<file path="config.mk">
export PLATFORM = ihp-sg13g2
export DESIGN_NAME = mem_hex_dumper_flat
export DESIGN_NICKNAME = d
export VERILOG_FILES = /design/src/rtl/mem_hex_dumper_pkg.sv /design/src/rtl/mem_hex_dumper_if.sv /design/src/rtl/mem_hex_dumper_nibble.sv /design/src/rtl/mem_hex_dumper.sv /design/src/flat_wrapper.sv
export SDC_FILE = /design/constraint.sdc
export NUM_CORES = 1
export LEC_CHECK = 0
export ABC_CLOCK_PERIOD_IN_PS = 1300
export BUFFER_PORTS_ARGS = -buffer_cell sg13g2_buf_2
export CAP_MARGIN = 20
export CORE_MARGIN = 20
export CORE_UTILIZATION = 40
export CTS_CLUSTER_DIAMETER = 200
export CTS_CLUSTER_SIZE = 5
export DETAILED_ROUTE_END_ITERATION = 16
export PLACE_DENSITY = 0.61
export SKIP_CTS_REPAIR_TIMING = 1
export SLEW_MARGIN = 15
export SYNTH_ARGS = -nofsm -noshare
export SYNTH_HDL_FRONTEND = slang
export SYNTH_SLANG_ARGS = --single-unit
</file>
<file path="constraint.sdc">
create_clock -name clk -period 1.3 [get_ports clk]
set_input_delay 0.195 -clock clk [delete_from_list [all_inputs] [get_ports clk]]
set_output_delay 0.195 -clock clk [all_outputs]
set_load 0.01 [all_outputs]
</file>
<file path="src/rtl/mem_hex_dumper_pkg.sv">
// Shared types and constants for the memory hex dumper.
// Holds the FSM state encoding, the default bus widths and the ASCII codes used for text output.
// No ports; imported by the interface, the top and the nibble converter.
package mem_hex_dumper_pkg;

    localparam int DEF_ADDR_WIDTH = 16;
    localparam int DEF_REG_WIDTH  = 8;

    typedef enum logic [2:0] {
        ST_IDLE    = 3'd0,
        ST_READ    = 3'd1,
        ST_CAPTURE = 3'd2,
        ST_HI      = 3'd3,
        ST_LO      = 3'd4,
        ST_SEP     = 3'd5,
        ST_DONE    = 3'd6
    } state_t;

    localparam logic [7:0] ASCII_SPACE   = 8'h20;
    localparam logic [7:0] ASCII_NL      = 8'h0A;
    localparam logic [7:0] ASCII_ZERO    = 8'h30;
    localparam logic [7:0] ASCII_A_LOWER = 8'h61;

endpackage

</file>
<file path="src/rtl/mem_hex_dumper_if.sv">
// Bus bundle between the hex dumper and its environment.
// Carries the dump request (start, start_addr, end_addr, busy, done), the memory read port
// (mem_re, mem_addr, mem_dout) and the character stream (char_valid, char_data, char_ready).
interface mem_hex_dumper_if #(
    parameter int ADDR_WIDTH = 16,
    parameter int DATA_WIDTH = 8
);
    logic                  start;
    logic [ADDR_WIDTH-1:0] start_addr;
    logic [ADDR_WIDTH-1:0] end_addr;
    logic                  busy;
    logic                  done;
    logic                  mem_re;
    logic [ADDR_WIDTH-1:0] mem_addr;
    logic [DATA_WIDTH-1:0] mem_dout;
    logic                  char_valid;
    logic [7:0]            char_data;
    logic                  char_ready;

    // Environment side: requests dumps, serves memory reads, sinks characters.
    modport master (
        output start, start_addr, end_addr, mem_dout, char_ready,
        input  busy, done, mem_re, mem_addr, char_valid, char_data
    );

    // Dumper side.
    modport slave (
        input  start, start_addr, end_addr, mem_dout, char_ready,
        output busy, done, mem_re, mem_addr, char_valid, char_data
    );
endinterface

</file>
<file path="src/rtl/mem_hex_dumper_nibble.sv">
// Converts one 4-bit nibble to its lowercase ASCII hex digit, purely combinational.
// Ports: nibble_i (4-bit value), ascii_o (8-bit character '0'-'9' or 'a'-'f').
// Zero latency, no flow control.
module nibble_to_ascii
    import mem_hex_dumper_pkg::*;
(
    input  logic [3:0] nibble_i,
    output logic [7:0] ascii_o
);

    always_comb begin
        if (nibble_i < 4'd10) begin
            ascii_o = ASCII_ZERO + {4'd0, nibble_i};
        end else begin
            ascii_o = ASCII_A_LOWER + {4'd0, nibble_i} - 8'd10;
        end
    end

endmodule

</file>
<file path="src/rtl/mem_hex_dumper.sv">
// Reads an inclusive address range from memory and streams it as hex text.
// Each byte becomes two lowercase hex digits followed by a space or a newline (at end of line / end of range).
// Ports: clk, reset (async, active-high), bus (slave modport). Five cycles per byte at best; the
// character stream holds data stable while char_ready is low.
module mem_hex_dumper
    import mem_hex_dumper_pkg::*;
#(
    parameter int ADDR_WIDTH     = DEF_ADDR_WIDTH,
    parameter int DATA_WIDTH     = DEF_REG_WIDTH,
    parameter int BYTES_PER_LINE = 8
) (
    input  logic             clk,
    input  logic             reset,
    mem_hex_dumper_if.slave  bus
);

    localparam int            LW        = (BYTES_PER_LINE > 1) ? $clog2(BYTES_PER_LINE) : 1;
    localparam logic [LW-1:0] LINE_LAST = LW'(BYTES_PER_LINE - 1);

    state_t                state_q, state_d;
    logic [ADDR_WIDTH-1:0] addr_q, addr_d;
    logic [ADDR_WIDTH-1:0] end_q, end_d;
    logic [LW-1:0]         line_q, line_d;
    logic [DATA_WIDTH-1:0] byte_q, byte_d;

    logic [3:0]            nibble;
    logic [7:0]            nibble_ascii;
    logic                  at_end;
    logic                  newline;

    assign at_end  = (addr_q == end_q);
    assign newline = at_end || (line_q == LINE_LAST);

    // One converter shared by the HI and LO digits.
    assign nibble = (state_q == ST_HI) ? byte_q[7:4] : byte_q[3:0];

    nibble_to_ascii u_nibble (
        .nibble_i (nibble),
        .ascii_o  (nibble_ascii)
    );

    // State register
    always_ff @(posedge clk or posedge reset) begin
        if (reset) begin
            state_q <= ST_IDLE;
        end else begin
            state_q <= state_d;
        end
    end

    // Datapath registers
    always_ff @(posedge clk or posedge reset) begin
        if (reset) begin
            addr_q <= '0;
            end_q  <= '0;
            line_q <= '0;
            byte_q <= '0;
        end else begin
            addr_q <= addr_d;
            end_q  <= end_d;
            line_q <= line_d;
            byte_q <= byte_d;
        end
    end

    // Next-state and datapath update
    always_comb begin
        state_d = state_q;
        addr_d  = addr_q;
        end_d   = end_q;
        line_d  = line_q;
        byte_d  = byte_q;
        unique case (state_q)
            ST_IDLE: begin
                if (bus.start) begin
                    addr_d  = bus.start_addr;
                    end_d   = bus.end_addr;
                    line_d  = '0;
                    state_d = ST_READ;
                end
            end
            ST_READ:    state_d = ST_CAPTURE;
            ST_CAPTURE: begin
                byte_d  = bus.mem_dout;
                state_d = ST_HI;
            end
            // char_valid is high in HI/LO/SEP, so char_ready alone marks the transfer.
            ST_HI: if (bus.char_ready) state_d = ST_LO;
            ST_LO: if (bus.char_ready) state_d = ST_SEP;
            ST_SEP: begin
                if (bus.char_ready) begin
                    line_d = newline ? '0 : line_q + 1'b1;
                    if (at_end) begin
                        state_d = ST_DONE;
                    end else begin
                        // Wraps naturally through the top of the address space.
                        addr_d  = addr_q + 1'b1;
                        state_d = ST_READ;
                    end
                end
            end
            ST_DONE: state_d = ST_IDLE;
            default: state_d = ST_IDLE;
        endcase
    end

    // Outputs are decoded from state only, so reset clears them immediately.
    always_comb begin
        bus.busy       = 1'b0;
        bus.done       = 1'b0;
        bus.mem_re     = 1'b0;
        bus.mem_addr   = '0;
        bus.char_valid = 1'b0;
        bus.char_data  = 8'h00;
        unique case (state_q)
            ST_READ: begin
                bus.busy     = 1'b1;
                bus.mem_re   = 1'b1;
                bus.mem_addr = addr_q;
            end
            ST_CAPTURE: bus.busy = 1'b1;
            ST_HI, ST_LO: begin
                bus.busy       = 1'b1;
                bus.char_valid = 1'b1;
                bus.char_data  = nibble_ascii;
            end
            ST_SEP: begin
                bus.busy       = 1'b1;
                bus.char_valid = 1'b1;
                bus.char_data  = newline ? ASCII_NL : ASCII_SPACE;
            end
            ST_DONE: bus.done = 1'b1;
            default: ;
        endcase
    end

endmodule

</file>
<file path="src/flat_wrapper.sv">
// flat-port wrapper written by rule: the top's interface ports become plain ports
module mem_hex_dumper_flat import mem_hex_dumper_pkg::*;
#(
    parameter int ADDR_WIDTH     = DEF_ADDR_WIDTH,
    parameter int DATA_WIDTH     = DEF_REG_WIDTH,
    parameter int BYTES_PER_LINE = 8
)
  (clk, reset, bus_start, bus_start_addr, bus_end_addr, bus_mem_dout, bus_char_ready, bus_busy, bus_done, bus_mem_re, bus_mem_addr, bus_char_valid, bus_char_data);
  mem_hex_dumper_if #(.ADDR_WIDTH(ADDR_WIDTH), .DATA_WIDTH(DATA_WIDTH)) bus_i ();
  input  logic clk;
  input  logic reset;
  input wire logic [$bits(bus_i.start)-1:0] bus_start;
  input wire logic [$bits(bus_i.start_addr)-1:0] bus_start_addr;
  input wire logic [$bits(bus_i.end_addr)-1:0] bus_end_addr;
  input wire logic [$bits(bus_i.mem_dout)-1:0] bus_mem_dout;
  input wire logic [$bits(bus_i.char_ready)-1:0] bus_char_ready;
  output wire logic [$bits(bus_i.busy)-1:0] bus_busy;
  output wire logic [$bits(bus_i.done)-1:0] bus_done;
  output wire logic [$bits(bus_i.mem_re)-1:0] bus_mem_re;
  output wire logic [$bits(bus_i.mem_addr)-1:0] bus_mem_addr;
  output wire logic [$bits(bus_i.char_valid)-1:0] bus_char_valid;
  output wire logic [$bits(bus_i.char_data)-1:0] bus_char_data;
  assign bus_i.start = bus_start;
  assign bus_i.start_addr = bus_start_addr;
  assign bus_i.end_addr = bus_end_addr;
  assign bus_i.mem_dout = bus_mem_dout;
  assign bus_i.char_ready = bus_char_ready;
  assign bus_busy = bus_i.busy;
  assign bus_done = bus_i.done;
  assign bus_mem_re = bus_i.mem_re;
  assign bus_mem_addr = bus_i.mem_addr;
  assign bus_char_valid = bus_i.char_valid;
  assign bus_char_data = bus_i.char_data;
  mem_hex_dumper #(.ADDR_WIDTH(ADDR_WIDTH), .DATA_WIDTH(DATA_WIDTH), .BYTES_PER_LINE(BYTES_PER_LINE)) u_core (.clk(clk), .reset(reset), .bus(bus_i));
endmodule
</file>
==> results_dict.tcl <==
set metrics [dict create \
    status "finished with violations" \
    violations "negative setup slack" \
    maxCapViolations 0 \
    synth_nets 387 \
    vias 3090 \
    io_pins 72 \
    synthFlopType "dfrbpq_1" \
    die-area_sq_mm 0.0253 \
    r2r_cells 8 \
    layout_setup_ws_ns -0.212 \
    metal4_length_microns 464 \
    leakage_nw 433 \
    holdPathEnd "u_core.byte_q[1]" \
    regToRegSetupSlack_ns -0.03 \
    clkTransAtPathRegs_ns 0.05 \
    synth_compound_area_share_pct 8.53 \
    clk_latency_ns 0.23 \
    fillers 772 \
    cts_buffers 9 \
    syn_to_final_growth_pct 27.5 \
    wire_per_inst_microns 27.9 \
    gr-total-overflow 0 \
    path_max_fanout 4 \
    metal2_length_microns 6960 \
    synth.most_common_cell "dfrbpq_1" \
    die_w_microns 159 \
    synth_area_sq_mm 0.00568 \
    initial_core_util_pct 42.2 \
    yosys.area.top_type_share_pct 39.7 \
    netlist_top_cells_count "dfrbpq_1 (46), mux2_1 (29), and2_1 (27)" \
    dp_slack_ns -0.125 \
    crit_type "reg -> out" \
    r2r_end "u_core.addr_q[1]" \
    drive_gt1_share_pct 31.2 \
    htreeDepth 3 \
    drv_fanout 0 \
    rsz0062_at_grt "true" \
    synth-xor-area-share_pct 4.35 \
    finalCritPeriodShare_pct 116 \
    vdd_ir_drop_max_v 0.0158 \
    io_buffers 70 \
    num_tap_cells 0 \
    yosys.area.top_type "dfrbpq_1" \
    clockPowerShare_pct 7.7 \
    timing.rr.start "u_core.addr_q[4]" \
    netlist_instances 343 \
    fmax_mhz 661 \
    drt_iter0_drc 173 \
    slew_headroom_pct 88.6 \
    power_frac_seq_pct 44.1 \
    startpoint_type "register" \
    cts_sinks 46 \
    grt_pass1_vias 3087 \
    worstPathRequired_ns 1.11 \
    core_area_sq_mm 0.0134 \
    min_path_type "in -> reg" \
    place_hpwl_microns 10900 \
    worst_pin_slew_ns 0.286 \
    switching_power_w 0.00241 \
    routed_wl_microns 14000 \
    period_needed_ns 1.51 \
    timing.hold.ws_ns 0.153 \
    num-nets-final 544 \
    synthSimpleGateAreaFrac_pct 28.7 \
    ant_nets 0 \
    drc_errors 0 \
    final-hold-violation-count 0 \
    power_frac_comb_pct 48.2 \
    fin_util_pct 53.8 \
    p_per_area_mw_per_mm2 1030 \
    seq_area_frac_synth_pct 39.7 \
    grt_pass1_wl_microns 20600 \
    switching_share_pct 32.5 \
    clock_skew_ns 0.00827 \
    muxShareOfSynthArea_pct 9.27 \
    dr_wl_metal3_microns 6540 \
    antenna_found_initial 0 \
    cts_tree "built" \
    worstSetupEndpointType "output port" \
    min_from "bus_mem_dout[1]" \
    place.gp.congestion 0.550 \
    antennaDiodeCount 0 \
    hold_depth 2 \
    internal_power_w 0.00501 \
    ys_warn_count 1 \
    dr.pass1.iters 4 \
    yosysUniqueCellTypes 31 \
    syn_area_per_cell_sq_um 16.6 \
    synth-seq-cells 46 \
    synth_comb_area_leader "simple AND/OR/NAND/NOR gates" \
    rows 30 \
    synth.area.top_cells "dfrbpq_1 (40%), mux2_1 (9.3%), buf_8 (4.6%)" \
    worstPathArrival_ns 1.32 \
    clockBufferDepth 2 \
    routed_via_density 6.18 \
    track_usage_pct 7.06 \
    grt_max_degree 9 \
    die_h_microns 159 \
    setup_viol 13 \
    cts_root_buf "buf_4" \
    drv_slew 0 \
]
==> stage by stage <==
step                      instance area (sq um)  total power (W)  std cells  TNS, ns
final                                      7240          0.00742        500   -0.939
after global routing                       7240          0.00786        500    -2.28
after CTS                                  6660          0.00691        474    -6.41
after detailed placement                   6520          0.00633        463    -1.85
after global placement                     6520          0.00628        463    -1.33
after floorplan                            5680          0.00536        343        0
==> power groups by stage <==
stage,Sequential (W),Combinational [W],Clock [W]
final,0.00327,0.00358,0.000574
after global routing,0.00333,0.00389,0.000630
after CTS,0.00325,0.00307,0.000586
after detailed placement,0.00327,0.00306,0
after global placement,0.00326,0.00302,0
after floorplan,0.00322,0.00214,0
==> cell type report <==
| type | instances | area [sq um] | share of cell area (%) |
|---|---|---|---|
| Inverter | 9 | 50.8 | 0.702 |
| Timing Repair Buffer | 175 | 1760 | 24.3 |
| Multi-Input combinational cell | 258 | 3010 | 41.6 |
| Clock buffer | 9 | 131 | 1.80 |
| Tie cell | 1 | 7.26 | 0.100 |
| Sequential cell | 46 | 2270 | 31.4 |
| Clock inverter | 2 | 10.9 | 0.150 |
==> placed cells by master, fill, tap and decap left out <==
master,n
a21o_1,6
a21oi_1,3
a21oi_2,1
a221oi_1,10
and2_1,23
and2_2,4
and3_1,3
and4_1,5
and4_2,2
buf_1,67
buf_16,2
buf_2,87
buf_4,15
buf_8,13
dfrbpq_1,36
dfrbpq_2,10
inv_1,10
inv_2,1
mux2_1,29
nand2_1,19
nand2_2,2
nand2b_1,6
nand2b_2,2
nand3_1,18
nand3b_1,1
nand4_1,19
nor2_1,23
nor2_2,2
nor2b_1,5
nor2b_2,1
nor3_1,7
nor3_2,4
nor4_1,2
nor4_2,9
o21ai_1,25
or2_1,2
or2_2,1
or4_1,7
tielo,1
xor2_1,17
==> flip-flops by register name (all words and copies together) (netlist names) <==
register,cells
u_core.addr_q,16
u_core.byte_q,8
u_core.end_q,16
u_core.line_q,3
u_core.state_q,3
==> worst max-delay path, stage by stage (launching register included) <==
cell and delay (ns):
dfrbpq_2 0.20, xor2_1 0.11, nor4_2 0.22, nand4_1 0.15
buf_2 0.12, and2_2 0.10, o21ai_1 0.08, buf_2 0.10
==> per-layer routing <==
layer	vias up	GRT usage (%)	part of all wire, %
Metal1	1579	-	-
Metal2	1428	16.7	50
Metal3	83	12.1	47
Metal4	0	0	3.3
Metal5	-	0	0
==> cells by family (layout without fill, tap and decap cells) <==
family / count (synthesis) / after routing
other: 1 / 1
multiplexers: 29 / 29
AO/OA/AOI/OAI: 45 / 45
XOR/XNOR: 17 / 17
flip-flops: 46 / 46
AND/OR/NAND/NOR: 167 / 167
buffers and inverters: 38 / 195
==> worst max-delay path by stage <==
stage | slack (ns) | to | start | cells after the start
3_3_place_gp | -0.10 | bus_char_data[3] | u_core.end_q[5] | 6
5_1_grt | -0.29 | bus_char_data[3] | u_core.addr_q[4] | 7
4_1_cts | -0.40 | bus_char_data[3] | u_core.end_q[5] | 6
2_1_floorplan | 0.05 | bus_char_data[1] | u_core.addr_q[1] | 7
3_5_place_dp | -0.12 | bus_char_data[3] | u_core.end_q[5] | 6
6_report | -0.21 | bus_char_data[3] | u_core.addr_q[4] | 7
Note: power is estimated with default switching activity, not from simulation.
